[config.mk]
export PLATFORM = ihp-sg13g2
export DESIGN_NAME = probe_trace_buffer
export DESIGN_NICKNAME = d
export VERILOG_FILES = /design/src/rtl/probe_trace_pkg.sv /design/src/rtl/probe_trace_arbiter.sv /design/src/rtl/probe_trace_buffer.sv
export SDC_FILE = /design/constraint.sdc
export NUM_CORES = 1
export LEC_CHECK = 0
export BUFFER_PORTS_ARGS = -buffer_cell sg13g2_buf_2
export CELL_PAD_IN_SITES_DETAIL_PLACEMENT = 0
export CELL_PAD_IN_SITES_GLOBAL_PLACEMENT = 2
export CORE_ASPECT_RATIO = 0.9
export CORE_MARGIN = 20
export CORE_UTILIZATION = 40
export CTS_CLUSTER_DIAMETER = 100
export CTS_CLUSTER_SIZE = 7
export DETAILED_ROUTE_END_ITERATION = 12
export GPL_ROUTABILITY_DRIVEN = 0
export HOLD_SLACK_MARGIN = 0.05
export PLACE_DENSITY = 0.87
export RECOVER_POWER = 50
export SLEW_MARGIN = 20
export SYNTH_ARGS = -nofsm -noshare
export SYNTH_HDL_FRONTEND = slang
export SYNTH_SLANG_ARGS = --single-unit
[constraint.sdc]
create_clock -name clock -period 1.6 [get_ports clock]
set_input_delay 0.32 -clock clock [delete_from_list [all_inputs] [get_ports clock]]
set_output_delay 0.32 -clock clock [all_outputs]
set_load 0.005 [all_outputs]
[src/rtl/probe_trace_pkg.sv]
// Shared encodings for the probe trace buffer: capture state, full-buffer mode,
// drop counter width and the channel index width helper.
package probe_trace_pkg;

    localparam int DROP_CNT_W = 16;

    typedef enum logic {
        ARMED  = 1'b0,
        FROZEN = 1'b1
    } trace_state_t;

    typedef enum logic {
        MODE_WRAP = 1'b0,
        MODE_STOP = 1'b1
    } trace_mode_t;

    // A single channel still needs a one-bit index so read_chan never collapses to zero width.
    function automatic int idx_width(input int n);
        return (n > 1) ? $clog2(n) : 1;
    endfunction

endpackage

[src/rtl/probe_trace_arbiter.sv]
// Fixed-priority write-channel select: the lowest-index asserted strobe wins, and
// o_lost flags that at least one other asserted strobe lost this cycle.
module probe_trace_arbiter
    import probe_trace_pkg::*;
#(
    parameter int DATA_W   = 64,
    parameter int CHANNELS = 2,
    parameter int IDX_W    = idx_width(CHANNELS)
) (
    input  logic [CHANNELS*DATA_W-1:0] i_write,
    input  logic [CHANNELS-1:0]        i_wen,
    output logic                       o_grant_valid,
    output logic [IDX_W-1:0]           o_grant_idx,
    output logic [DATA_W-1:0]          o_grant_data,
    output logic                       o_lost
);

    // Scanning from the top down lets the lowest asserted index overwrite last.
    always_comb begin
        o_grant_idx  = '0;
        o_grant_data = '0;
        for (int i = CHANNELS - 1; i >= 0; i--) begin
            if (i_wen[i]) begin
                o_grant_idx  = IDX_W'(i);
                o_grant_data = i_write[i*DATA_W +: DATA_W];
            end
        end
    end

    assign o_grant_valid = |i_wen;
    assign o_lost        = (i_wen & (i_wen - CHANNELS'(1))) != '0;

endmodule

[src/rtl/probe_trace_buffer.sv]
// Multi-channel probe capture FIFO with wrap or stop-when-full behaviour, a
// freeze/clear capture FSM, sticky overflow and a saturating drop counter.
module probe_trace_buffer
    import probe_trace_pkg::*;
#(
    parameter int DATA_W   = 64,
    parameter int DEPTH    = 16,
    parameter int CHANNELS = 2
) (
    input  logic                           clock,
    input  logic                           reset,
    input  logic [CHANNELS*DATA_W-1:0]     write,
    input  logic [CHANNELS-1:0]            wen,
    input  logic                           mode,
    input  logic                           freeze,
    input  logic                           clear,
    input  logic                           read_ready,
    output logic                           read_valid,
    output logic [DATA_W-1:0]              read_data,
    output logic [idx_width(CHANNELS)-1:0] read_chan,
    output logic [$clog2(DEPTH):0]         count,
    output logic                           overflow,
    output logic [DROP_CNT_W-1:0]          drop_count,
    output logic                           frozen
);

    localparam int PTR_W = $clog2(DEPTH);
    localparam int IDX_W = idx_width(CHANNELS);
    localparam int CNT_W = PTR_W + 1;

    trace_state_t          r_state;
    trace_state_t          w_nextState;
    logic [PTR_W-1:0]      r_rdPtr;
    logic [PTR_W-1:0]      r_wrPtr;
    logic [CNT_W-1:0]      r_count;
    logic                  r_overflow;
    logic [DROP_CNT_W-1:0] r_dropCount;
    logic [DATA_W-1:0]     r_memData [DEPTH];
    logic [IDX_W-1:0]      r_memChan [DEPTH];

    logic              w_grantValid;
    logic [IDX_W-1:0]  w_grantIdx;
    logic [DATA_W-1:0] w_grantData;
    logic              w_lost;
    trace_mode_t       w_mode;
    logic              w_full;
    logic              w_pop;
    logic              w_capture;
    logic              w_write;
    logic              w_overwrite;
    logic              w_refuse;
    logic              w_drop;

    probe_trace_arbiter #(
        .DATA_W   (DATA_W),
        .CHANNELS (CHANNELS),
        .IDX_W    (IDX_W)
    ) u_arbiter (
        .i_write       (write),
        .i_wen         (wen),
        .o_grant_valid (w_grantValid),
        .o_grant_idx   (w_grantIdx),
        .o_grant_data  (w_grantData),
        .o_lost        (w_lost)
    );

    always_ff @(posedge clock or posedge reset) begin
        if (reset) begin
            r_state <= ARMED;
        end else begin
            r_state <= w_nextState;
        end
    end

    always_comb begin
        w_nextState = r_state;
        if (clear) begin
            w_nextState = ARMED;
        end else if (freeze) begin
            w_nextState = FROZEN;
        end
    end

    // Capture is suppressed already in the cycle freeze is first seen, not only once FROZEN.
    assign w_mode      = trace_mode_t'(mode);
    assign w_full      = (r_count == CNT_W'(DEPTH));
    assign w_pop       = read_valid && read_ready && !clear;
    assign w_capture   = (r_state == ARMED) && !freeze && !clear && w_grantValid;
    assign w_write     = w_capture && (!w_full || w_pop || (w_mode == MODE_WRAP));
    assign w_overwrite = w_capture && w_full && !w_pop && (w_mode == MODE_WRAP);
    assign w_refuse    = w_capture && w_full && !w_pop && (w_mode == MODE_STOP);
    assign w_drop      = w_grantValid && (w_lost || !w_write);

    always_ff @(posedge clock or posedge reset) begin
        if (reset) begin
            r_rdPtr     <= '0;
            r_wrPtr     <= '0;
            r_count     <= '0;
            r_overflow  <= 1'b0;
            r_dropCount <= '0;
        end else if (clear) begin
            r_rdPtr     <= '0;
            r_wrPtr     <= '0;
            r_count     <= '0;
            r_overflow  <= 1'b0;
            r_dropCount <= '0;
        end else begin
            if (w_write) begin
                r_wrPtr <= r_wrPtr + 1'b1;
            end
            if (w_pop || w_overwrite) begin
                r_rdPtr <= r_rdPtr + 1'b1;
            end
            if (w_write && !w_pop && !w_overwrite) begin
                r_count <= r_count + 1'b1;
            end else if (w_pop && !w_write) begin
                r_count <= r_count - 1'b1;
            end
            if (w_overwrite || w_refuse) begin
                r_overflow <= 1'b1;
            end
            if (w_drop && (r_dropCount != '1)) begin
                r_dropCount <= r_dropCount + 1'b1;
            end
        end
    end

    // Storage is deliberately unreset; the pointers and count alone define what is valid.
    always_ff @(posedge clock) begin
        if (w_write) begin
            r_memData[r_wrPtr] <= w_grantData;
            r_memChan[r_wrPtr] <= w_grantIdx;
        end
    end

    assign read_valid = (r_count != '0);
    assign read_data  = r_memData[r_rdPtr];
    assign read_chan  = r_memChan[r_rdPtr];
    assign count      = r_count;
    assign overflow   = r_overflow;
    assign drop_count = r_dropCount;
    assign frozen     = (r_state == FROZEN);

endmodule

==> summary.md, run 1 <==
| Metric | Value |
|---|---|
| Post-synth top area share | `approximately 58%` |
| Tmin final | `1940 ps` |
| Slew margin rel. | `88.8%` |
| Mapped cell area | `around 91000 µm²` |
| Final ANT Viol Nets | `0` |
| Diodes inserted | `0` |
| Yosys warns | `1` |
| CP startpoint kind | `flop` |
| Clock Sink Count | `around 1100` |
| Max-fanout violation count | `1` |
| H-tree Lvls | `5` |
| Routed WL per cell | `about 30 µm` |
| CTS tree | `done` |
| Final period util | `121%` |
| Die Ht | `between 400 and 500 µm` |
| Pwr/cell area | `664 nW/µm²` |
| Final wirelength | `184000 µm` |
| Nets | `~6300` |
| Synth-to-layout area growth | `33.0%` |
| Final setup vio count | `around 620` |
| Setup crit end kind | `output pin` |
| WP data arrival | `~1600 ps` |
| Crit path max fanout | `8` |
| Clk_skew | `approximately 22 ps` |
| Worst-margin pin slew | `approximately 280 ps` |
| Max Cap Viol | `0` |
| TritonCTS buffer count | `~200` |
| Hpwl dp | `approximately 140000 µm` |
| Hold_ws | `~200 ps` |
| Fin worst setup slack | `-340 ps` |
| GRT Total Usage | `between 8 and 9%` |
| Placed cell areas | `between 100000 and 150000 µm²` |
| Setup TNS | `-41470 ps` |
| Inst Count DP | `5924` |
| Violated checks | `fanout limit, setup timing` |
| Std-Cell Rows | `between 100 and 150` |
| Global-route wire length before repair | `around 280000 µm` |
| Layout Cells excl Fill | `approximately 6200` |
| RSZ-0062 raised after global routing | `true` |
| Register bit total from synthesis | `1071` |
| Biggest area consumer among synthesized cells | `dfrbpq_1` |
| Post-layout util | `a little over half` |
| Fraction of layout cells with a size suffix above 1 | `between 10% and 20%` |
| Worst-Skew Late Latency | `~440 ps` |
| Hold Crit Class | `input pin to flop` |
| Fin area | `121000 µm²` |
| Effective utilization at floorplan | `about two fifths` |
| CTS max path bufs | `4` |
| Achievable frequency | `a little over 500 MHz` |
| Number of iterations in the first detailed-routing pass | `4` |
| DIE WIDTH | `543 µm` |
| Fin. Hold Viols | `0` |
| Peak VDD IR | `approximately 22000 µV` |
| Worst Setup Path Type | `flop to output pin` |
| Syn avg cell area | `roughly 22 µm²` |
| IO buf count | `between 200 and 250` |
| Tapcell count | `0` |
| CTS clock-pin slew for the worst setup and hold paths | `approximately 20 ps` |
| Initial antenna violation count | `2` |
| Post-synthesis cell count | `4227` |
| Seq/Total Area, Yosys | `57.5%` |
| Max-slew violations | `0` |
| Leak | `7580 nW` |
| Pre-CTS WS | `-398 ps` |
| Boundary Pins | `225` |
| Final Power | `80.6 mW` |
| Iteration-0 DRC Markers | `1309` |
| Outcome | `finished, violations left` |
| # DRC | `0` |
| Core footprint | `~230000 µm²` |
| Yosys cell types | `35` |
| Routed via count | `roughly 36000` |
| WP data required | `1280 ps` |
| Vias in the first global route | `37200` |
| Clk root buf | `buf_16` |
| Largest net degree at the start of global routing | `17` |
| Die area | `roughly 270000 µm²` |
| DR vias/cell | `approximately 5.8` |
| Grt total ovfl | `0` |
| Top cells by area, synth | `dfrbpq_1 58%, mux4_1 14%, o21ai_1 11%` |
[cell type report]
type                    count  area (µm²)
inverters                  14        76.2
repair buffers           1218       19700
multi-input cells        2639       32000
flip-flops and latches   1071       52500
fillers                 11700      105000
clock inverters             1        10.9
clock buffers             210        9500
tie cells                1040        7550
[cell usage after synthesis]
master and number:
a21o_1 2, a21oi_1 11, a221oi_1 3, a22oi_1 66
and2_1 5, and4_1 1, buf_1 227, buf_16 10
buf_2 82, buf_4 52, buf_8 131, dfrbpq_1 1071
inv_1 14, mux2_1 7, mux4_1 325, nand2_1 998
nand2_2 50, nand2b_1 9, nand3_1 8, nand3b_1 2
nand4_1 22, nor2_1 26, nor2_2 1, nor2b_1 7
nor3_1 6, nor3_2 1, nor4_1 4, nor4_2 1
o21ai_1 1058, or2_1 4, or3_1 8, or4_1 1
tiehi 1, xnor2_1 8, xor2_1 5
[critical path, stage by stage, from the launching register on]
cell and delay, ps:
dfrbpq_2 240, buf_16 110, buf_1 100, buf_8 90, mux4_1 230, mux4_1 290, buf_2 120
[repair_timing]
action                                 CTS  global route
setup endpoints to repair              413           260
pin swaps                                4             8
setup buffers                           28            33
hold buffers                             1             0
endpoints found under the hold margin    1             0
resized for setup                      129           101
[cell families (layout without fill, tap and decap cells)]
group | Yosys count | after routing | synth area share [%]
other | 1 | 1040 | 0.00795
AOI/OAI and AO/OA | 1140 | 1140 | 11.5
buffers and inverters | 516 | 1443 | 7.42
DFF | 1071 | 1071 | 57.5
xor gates and xnor gates | 13 | 13 | 0.207
and+or+nand+nor | 1154 | 1154 | 9.66
muxes | 332 | 332 | 13.7
[path summary, 6_finish.rpt]
path	cells past startpoint	end	start	slack (ps)
setup / recovery	6	read_chan	r_rdPtr[0]$_DFFE_PP0P_	-340
hold / removal	3	r_memData[14][29]$_DFFE_PP_	write[93]	200
setup reg to reg	12	r_memData[1][46]$_DFFE_PP_	count[0]$_DFFE_PP0P_	-130
hold reg to reg	2	r_memData[13][20]$_DFFE_PP_	r_memData[13][20]$_DFFE_PP_	280
max in group asynchronous	3	drop_count[5]$_DFFE_PP0P_	reset	990
min in group asynchronous	2	drop_count[7]$_DFFE_PP0P_	reset	300
[registers in the layout, summed over array words and instances (netlist names)]
register and cells:
count 5, drop_count 16, frozen 1, overflow 1, r_memChan 16, r_memData 1024
r_rdPtr 4, r_wrPtr 4
[routing by layer]
layer / GRT usage, % / wire [µm] / part of all wire [%] / vias up
Metal1: - / - / - / 19000
Metal5: 0 / 6 / 0.0033 / -
Metal2: 21.2 / 101000 / 55 / 16300
Metal4: 0.0676 / 2640 / 1.4 / 2
Metal3: 14.2 / 81000 / 44 / 397
[power by group]
group | switching (mW) | internal (mW) | total [mW]
Clock | 8.84 | 19.0 | 27.9
Combinational | 4.70 | 9.71 | 14.4
Sequential | 0.420 | 37.9 | 38.3
Total | 14.0 | 66.6 | 80.6
[cell usage in the layout (no fill, tap or decap), types with 8 or more instances in the layout]
master and count:
or3_1 8, nand4_1 22, tiehi 1040, nand2_1 993, buf_4 167, xnor2_1 8, nor2_1 26, dfrbpq_1 1069
nand3_1 8, a21oi_1 11, o21ai_1 1058, inv_1 14, buf_16 311, nand2_2 55, a22oi_1 66, buf_8 314
buf_2 354, buf_1 281, mux4_1 325
No activity file was read; power rests on OpenSTA's default activity.
==> run 2, diff against run 1 <==
--- a/config.mk
+++ b/config.mk
@@ -18,6 +18,7 @@
 export HOLD_SLACK_MARGIN = 0.05
 export PLACE_DENSITY = 0.87
 export RECOVER_POWER = 50
+export SKIP_LAST_GASP = 1
 export SLEW_MARGIN = 20
 export SYNTH_ARGS = -nofsm -noshare
 export SYNTH_HDL_FRONTEND = slang
==> run 2 against run 1 <==
Against the previous run:
- the flow still finishes with violations (fanout limit, setup timing)
- register-to-register slack got worse by 30 ps
- setup slack worse by 6.9 ps
- first-iteration DRC count grew 2.4%
- maximum frequency down 0.35%
- combinational power about the same
- routed wire length decreased by 0.13%
- critical path depth rose by 2
- hold slack improved by 0.95 ps
- critical path type unchanged
- largest cell class unchanged
- largest power group unchanged
- highest routed layer is now Metal4
==> summary.md, run 2 (synthesis results as in run 1) <==
| Metric | Value |
|---|---|
| Outcome | `finished, violations left` |
| Violated checks | `fanout limit, setup timing` |
| Number of iterations in the first detailed-routing pass | `4 (unchanged)` |
| Slowest Stage Delay on Critical Path | `250 ps (-40 ps)` |
| Most frequent CP cell | `buf_16` |
| Vias in the first global route | `37200 (+0.016%)` |
| Die Ht | `493 µm (unchanged)` |
| Clock Sink Count | `1071 (unchanged)` |
| Placed cell areas | `109000 µm² (unchanged)` |
| WL Metal3 | `81200 µm (+0.25%)` |
| GRT Total Usage | `8.71% (about the same)` |
| WP data arrival | `1630 ps (about the same)` |
| Slew margin rel. | `87.7% (-1.1 points)` |
| Worst Hold Path Cells | `3 (unchanged)` |
| Post-layout util | `53.6% (about the same)` |
| Fill cells | `11700 (-0.094%)` |
| Pwr/cell area | `666 nW/µm² (+0.28%)` |
| Worst-Skew Late Latency | `440 ps (about the same)` |
| Achievable frequency | `514 MHz (-0.35%)` |
| Worst-margin pin slew | `309 ps (+28.7 ps)` |
| Die area | `268000 µm² (unchanged)` |
| Hold_ws | `199 ps (+0.950 ps)` |
| Worst R2R End | `r_memData[9][13]$_DFFE_PP_` |
| CTS tree | `done` |
| Max-slew violations | `0 (unchanged)` |
| R2R setup slack | `-160 ps (-30 ps)` |
| Hpwl dp | `140000 µm (unchanged)` |
| Most frequent cells in the layout | `1069 x dfrbpq_1, 1058 x o21ai_1, 1040 x tiehi` |
| IO buf count | `224 (unchanged)` |
| Fraction of layout cells with a size suffix above 1 | `19.4% (-0.19 points)` |
| Worst Setup Path Type | `flop to output pin` |
| Slowest-stage cell, CP | `mux4_1` |
| Pre-CTS WS | `-398 ps (unchanged)` |
| Largest Register | `r_memData` |
| Clk root buf | `buf_16` |
| Final Power | `80.8 mW (+0.19%)` |
| R2R depth | `12 (unchanged)` |
| Largest net degree at the start of global routing | `17 (unchanged)` |
| Layout Cells excl Fill | `6191 (-0.032%)` |
| # DRC | `0 (unchanged)` |
| TritonCTS buffer count | `203 (unchanged)` |
| Iteration-0 DRC Markers | `1340 (+2.4%)` |
| DR WL Metal4 | `2710 µm (+2.5%)` |
| Routed WL per cell | `29.7 µm (about the same)` |
| Fin area | `121000 µm² (about the same)` |
| RSZ-0062 raised after global routing | `true` |
| Final period util | `122% (+0.43 points)` |
| Worst hold path endpoint | `r_memData[14][29]$_DFFE_PP_` |
| H-tree Lvls | `5 (unchanged)` |
| Effective utilization at floorplan | `40.3% (unchanged)` |
| Final wirelength | `184000 µm (-0.13%)` |
| Hold path start | `write[93]` |
| Clk_skew | `23.5 ps (+1.87 ps)` |
| Max FFs per register | `1024 (unchanged)` |
| Initial antenna violation count | `2 (unchanged)` |
| Synth-to-layout area growth | `32.9% (about the same)` |
| WP data required | `1280 ps (about the same)` |
| R2R Path Start | `count[0]$_DFFE_PP0P_` |
| Std-Cell Rows | `119 (unchanged)` |
| Tapcell count | `0 (unchanged)` |
| Setup crit end kind | `output pin` |
| DIE WIDTH | `543 µm (unchanged)` |
| Routed via count | `35700 (+0.18%)` |
| Max-fanout violation count | `1 (unchanged)` |
| Worst-path cell chain | `buf_2, buf_16, buf_16, buf_16, buf_16, mux4_1, mux4_1, buf_2` |
| Fin. Hold Viols | `0 (unchanged)` |
| CTS clock-pin slew for the worst setup and hold paths | `20 ps (about the same)` |
| Leak | `7590 nW (+0.12%)` |
| Crit path max fanout | `8 (unchanged)` |
| CTS max path bufs | `4 (unchanged)` |
| Core footprint | `226000 µm² (unchanged)` |
| Tmin final | `1950 ps (+6.89 ps)` |
| Max Cap Viol | `0 (unchanged)` |
| Peak VDD IR | `21500 µV (about the same)` |
| Hold Crit Class | `input pin to flop` |
| DR vias/cell | `5.77 (+0.21%)` |
| Final setup vio count | `624 (+0.81%)` |
| Fin worst setup slack | `-347 ps (-6.89 ps)` |
| Most common cell after layout, fill and taps aside | `dfrbpq_1` |
| Metal2 WL | `100000 µm (-0.49%)` |
| CP startpoint kind | `flop` |
| Nets | `6321 (-0.032%)` |
| Diodes inserted | `0 (unchanged)` |
| Boundary Pins | `225 (unchanged)` |
| Setup TNS | `-43580 ps (-2110 ps)` |
| Global-route wire length before repair | `276000 µm (about the same)` |
| Final ANT Viol Nets | `0 (unchanged)` |
| Inst Count DP | `5924 (unchanged)` |
| Grt total ovfl | `0 (unchanged)` |
run 2: cell types whose count changed in the layout (fill, tap and decap cells not counted), moves of 3 or more:
cell,before,now
buf_4,167,171
buf_1,281,288
nand2_2,55,52
buf_2,354,350
nand2_1,993,996
buf_8,314,303
run 2: where the power goes:
group	switching (mW)	internal, mW
clock network	8.84	19.0
registers	0.411	37.9
logic	4.73	9.84
run 2: area by class of cell:
type	instances	area [µm²]	share of cell area (%)
sequential	1071	52500	43.3
multi-input combinational	2639	32000	26.4
timing repair buffer	1216	19600	16.2
clock buffer	210	9500	7.84
tie	1040	7550	6.23
inverter	14	76.2	0.0628
clock inverter	1	10.9	0.00898
run 2: worst max path at each step:
stage                      startpoint                     endpoint  slack (ps)  cells after the start
2_1_floorplan                  wen[0]   r_memData[2][27]$_DFFE_PP_           7                     13
3_3_place_gp                   wen[0]  r_memData[12][19]$_DFFE_PP_        -160                      8
5_1_grt        r_rdPtr[0]$_DFFE_PP0P_                read_data[45]        -510                      8
6_report       r_rdPtr[0]$_DFFE_PP0P_                read_data[34]        -350                      8
4_1_cts        r_rdPtr[0]$_DFFE_PP0P_                 read_data[8]        -480                      6
3_5_place_dp   r_rdPtr[0]$_DFFE_PP0P_                read_data[45]        -400                      7
run 2: worst max-delay path: cells and delay by family (launching register included):
kind                   cells  cell delay, ps
flip-flops                 1             210
buffers and inverters      6             520
multiplexers               2             470
run 2: repair_timing:
item | in CTS | in global routing
setup buffers | 28 | 34
hold buffers | 1 | 0
setup endpoints to repair | 413 | 316
pin swaps | 4 | 7
endpoints found under the hold margin | 1 | 0
resized for setup | 123 | 94
run 2: per-layer routing:
metal	vias up	GRT usage, %	share of wire [%]
Metal1	19000	-	-
Metal2	16300	21.2	54
Metal3	399	14.2	44
Metal4	0	0.0676	1.5
Metal5	-	0	0
==> run 3, diff against run 2 <==
--- a/config.mk
+++ b/config.mk
@@ -5,18 +5,20 @@
 export SDC_FILE = /design/constraint.sdc
 export NUM_CORES = 1
 export LEC_CHECK = 0
+export ABC_AREA = 1
 export BUFFER_PORTS_ARGS = -buffer_cell sg13g2_buf_2
+export CAP_MARGIN = 30
 export CELL_PAD_IN_SITES_DETAIL_PLACEMENT = 0
 export CELL_PAD_IN_SITES_GLOBAL_PLACEMENT = 2
 export CORE_ASPECT_RATIO = 0.9
 export CORE_MARGIN = 20
-export CORE_UTILIZATION = 40
+export CORE_UTILIZATION = 38
 export CTS_CLUSTER_DIAMETER = 100
 export CTS_CLUSTER_SIZE = 7
 export DETAILED_ROUTE_END_ITERATION = 12
 export GPL_ROUTABILITY_DRIVEN = 0
 export HOLD_SLACK_MARGIN = 0.05
-export PLACE_DENSITY = 0.87
+export PLACE_DENSITY = 0.89
 export RECOVER_POWER = 50
 export SKIP_LAST_GASP = 1
 export SLEW_MARGIN = 20
==> run 3 against run 2 <==
Against the previous run:
- the run still ends with fanout limit, setup timing unresolved
- global-route usage increased by 1.1 points
- synthesized area increased by 1.1%
- final cell count increased by 24%
- final area increased by 3.8%
- critical path depth increased by 1
- synthesized cell count increased by 32%
- critical endpoint is now read_data[28]
- largest cell class unchanged
==> summary.md, run 3 <==
| Metric | Value |
|---|---|
| Outcome | `finished, violations left` |
| Violated checks | `fanout limit, setup timing` |
| GRT Total Usage | `9.80% (+1.1 points)` |
| Combinational share of power | `11.3% (-6.7 points)` |
| Global-route wire length before repair | `329000 µm (+19%)` |
| DR vias/cell | `5.70 (-1.1%)` |
| Syn avg cell area | `16.6 µm² (-23%)` |
| Nets | `7788 (+23%)` |
| Final wirelength | `221000 µm (+20%)` |
| Clk_skew | `24.2 ps (+0.736 ps)` |
| WP data required | `1280 ps (about the same)` |
| Clk pwr share | `37.5% (+3.0 points)` |
| Most common cell after layout, fill and taps aside | `nand2_1` |
| Max FFs per register | `1024 (unchanged)` |
| RSZ-0062 raised after global routing | `true` |
| Switching Share | `18.3% (+0.94 points)` |
| Top cells by area, synth | `dfrbpq_1 57%, o21ai_1 10%, nand2_1 9.1%` |
| Fill cells | `13100 (+12%)` |
| Fin. Hold Viols | `0 (unchanged)` |
| Slowest Stage Delay on Critical Path | `260 ps (about the same)` |
| Pwr/cell area | `596 nW/µm² (-10%)` |
| DIE WIDTH | `559 µm (+2.9%)` |
| Core footprint | `239000 µm² (+5.7%)` |
| Slowest-stage cell, CP | `dfrbpq_2` |
| Peak VDD IR | `24200 µV (+12%)` |
| Tmin final | `2020 ps (+78.2 ps)` |
| Hold_ws | `202 ps (+2.78 ps)` |
| Worst R2R End | `r_memData[2][27]$_DFFE_PP_` |
| Final ANT Viol Nets | `0 (unchanged)` |
| CTS clock-pin slew for the worst setup and hold paths | `20 ps (about the same)` |
| P_sw | `13.7 mW (-2.0%)` |
| Worst-path cell chain | `buf_8, buf_8, mux2_1, a221oi_1, nor2_1, nor2_2, a22oi_1, buf_2, buf_2` |
| Seq pwr share | `51.3% (+3.9 points)` |
| CTS tree | `done` |
| Routed via count | `43700 (+22%)` |
| Slew margin rel. | `87.8% (+0.11 points)` |
| TritonCTS buffer count | `204 (+0.49%)` |
| Max-fanout violation count | `2 (+1)` |
| Std-Cell Rows | `122 (+2.5%)` |
| Mapped cell area | `92300 µm² (+1.1%)` |
| Biggest area consumer among synthesized cells | `dfrbpq_1` |
| Initial antenna violation count | `0 (-2)` |
| Iteration-0 DRC Markers | `1875 (+40%)` |
| Post-synthesis cell count | `5571 (+32%)` |
| Boundary Pins | `225 (unchanged)` |
| Synth-to-layout area growth | `36.5%` |
| Setup TNS | `-157150 ps (-113570 ps)` |
| FF+latch area | `52500 µm² (about the same)` |
| Seq/Total Area, Yosys | `56.9% (-0.63 points)` |
| Clock Sink Count | `1071 (unchanged)` |
| Achievable frequency | `494 MHz (-3.9%)` |
| CTS max path bufs | `4 (unchanged)` |
| Routed WL per cell | `28.9 µm (-2.9%)` |
| Hold path start | `clear` |
| IO buf count | `224 (unchanged)` |
| Vias in the first global route | `44600 (+20%)` |
| Worst hold path endpoint | `drop_count[3]$_DFFE_PP0P_` |
| Final setup vio count | `1119 (+79%)` |
| Max Cap Viol | `0 (unchanged)` |
| Fin worst setup slack | `-425 ps (-78.2 ps)` |
| Synth cell count leaders | `1160 x nand2_1, 1071 x dfrbpq_1, 1038 x o21ai_1` |
| Worst-Skew Late Latency | `440 ps (about the same)` |
| R2R Path Start | `count[3]$_DFFE_PP0P_` |
| Setup crit end kind | `output pin` |
| R2R depth | `14 (+2)` |
| Internal power | `61.4 mW (-8.1%)` |
| Most frequent cells in the layout | `1117 x nand2_1, 1067 x dfrbpq_1, 1040 x tiehi` |
| Top_reg_cell synth | `dfrbpq_1` |
| Number of iterations in the first detailed-routing pass | `5 (+1)` |
| Worst-margin pin slew | `306 ps (-2.80 ps)` |
| Hold Crit Class | `input pin to flop` |
| WP data arrival | `1700 ps (+70 ps)` |
| Effective utilization at floorplan | `38.6% (-1.8 points)` |
| Grt total ovfl | `0 (unchanged)` |
| Largest net degree at the start of global routing | `17 (unchanged)` |
| Yosys cell types | `31 (-11%)` |
| Largest Register | `r_memData` |
| # DRC | `0 (unchanged)` |
| H-tree Lvls | `5 (unchanged)` |
| Max-slew violations | `0 (unchanged)` |
| Worst Setup Path Type | `flop to output pin` |
| Final period util | `127% (+4.9 points)` |
| Worst Hold Path Cells | `3 (unchanged)` |
| Fraction of layout cells with a size suffix above 1 | `18.5% (-0.88 points)` |
| Post-synth top area share | `56.9% (-0.63 points)` |
| Clk root buf | `buf_16` |
| Hpwl dp | `166000 µm (+19%)` |
| Multi-input combinational cell area | `34200 µm² (+6.7%)` |
| R2R setup slack | `-170 ps (about the same)` |
| Crit path max fanout | `8 (unchanged)` |
| Count leader, synth | `nand2_1` |
| Tapcell count | `0 (unchanged)` |
| Yosys warns | `1 (unchanged)` |
| Leak | `8080 nW (+6.4%)` |
| Die area | `284000 µm² (+5.9%)` |
| CP startpoint kind | `flop` |
| Register bit total from synthesis | `1071 (unchanged)` |
| Die Ht | `507 µm (+2.9%)` |
==> run 3: changes by cell type after synthesis, sizes merged, moves of 111 or more <==
cell | before | now
nand3 | 8 | 449
nand2b | 9 | 433
mux4 | 325 | 0
a21oi | 11 | 279
nor2 | 27 | 173
a22oi | 66 | 177
nand2 | 1048 | 1163
==> run 3: repair_timing <==
action	CTS	global route
endpoints found under the setup margin	89	410
endpoints found under the hold margin	1	0
resized for setup	216	217
pin swaps	122	187
setup buffers	22	45
hold buffers	1	0
==> run 3: layer usage <==
layer   GRT usage [%]  routed length (µm)
Metal5              0                 161
Metal4         0.0275                4520
Metal3           16.5               99400
Metal2           23.2              117000
==> run 3: worst max path at each step <==
stage | cells past startpoint | slack, ps | end | startpoint
floorplan | 15 | 50 | r_memData[6][53]$_DFFE_PP_ | clear
global placement | 13 | -120 | r_memData[11][27]$_DFFE_PP_ | clear
detailed placement | 11 | -300 | read_data[50] | r_rdPtr[0]$_DFFE_PP0P_
CTS | 8 | -500 | read_data[48] | r_rdPtr[0]$_DFFE_PP0P_
global route | 11 | -570 | read_data[51] | r_rdPtr[1]$_DFFE_PP0P_
finish | 9 | -420 | read_data[28] | r_rdPtr[0]$_DFFE_PP0P_
==> run 3: logic make-up after synthesis <==
group           synth area share [%]
simple gates                    20.1
compound gates                  15.8
flops                           56.9
buf+inv                         6.77
xor+xnor                      0.0472
mux                            0.472
other cells                  0.00787
==> run 3: area by class of cell <==
| type | count | share of cell area (%) |
|---|---|---|
| Inverter | 42 | 0.203 |
| Timing Repair Buffer | 1430 | 17.4 |
| Clock buffer | 211 | 7.58 |
| Clock inverter | 4 | 0.0202 |
| Tie cell | 1040 | 5.99 |
| Multi-Input combinational cell | 3863 | 27.1 |
| Sequential cell | 1071 | 41.7 |
| Antenna cell | 1 | 0.00432 |
==> run 3: power groups by stage <==
stage | logic [mW] | clock network (mW) | registers (mW)
floorplan | 3.96 | 0 | 38.6
global placement | 7.50 | 0 | 38.7
detailed placement | 7.56 | 0 | 38.8
CTS | 8.05 | 28.3 | 38.5
global route | 9.36 | 29.3 | 38.6
finish | 8.47 | 28.1 | 38.5
==> run 3: per-stage QoR <==
step	worst slack [ps]	total power, mW	cells	utilization, %	instance area (µm²)
after global routing	-570	77.3	7661	52.6	126000
after global placement	-122	46.2	7388	47.0	112000
after detailed placement	-296	46.3	7389	47.0	112000
after CTS	-500	74.8	7622	51.8	124000
final	-425	75.1	7662	52.6	126000
after floorplan	53.6	42.6	6610	-	99800
==> run 3: worst max-delay path: cells and delay by family (launching register included) <==
family	cells	cell delay, ps
buffers and inverters	4	420
AND/OR/NAND/NOR	2	140
multiplexers	1	170
flip-flops	1	260
AO/OA/AOI/OAI	2	300
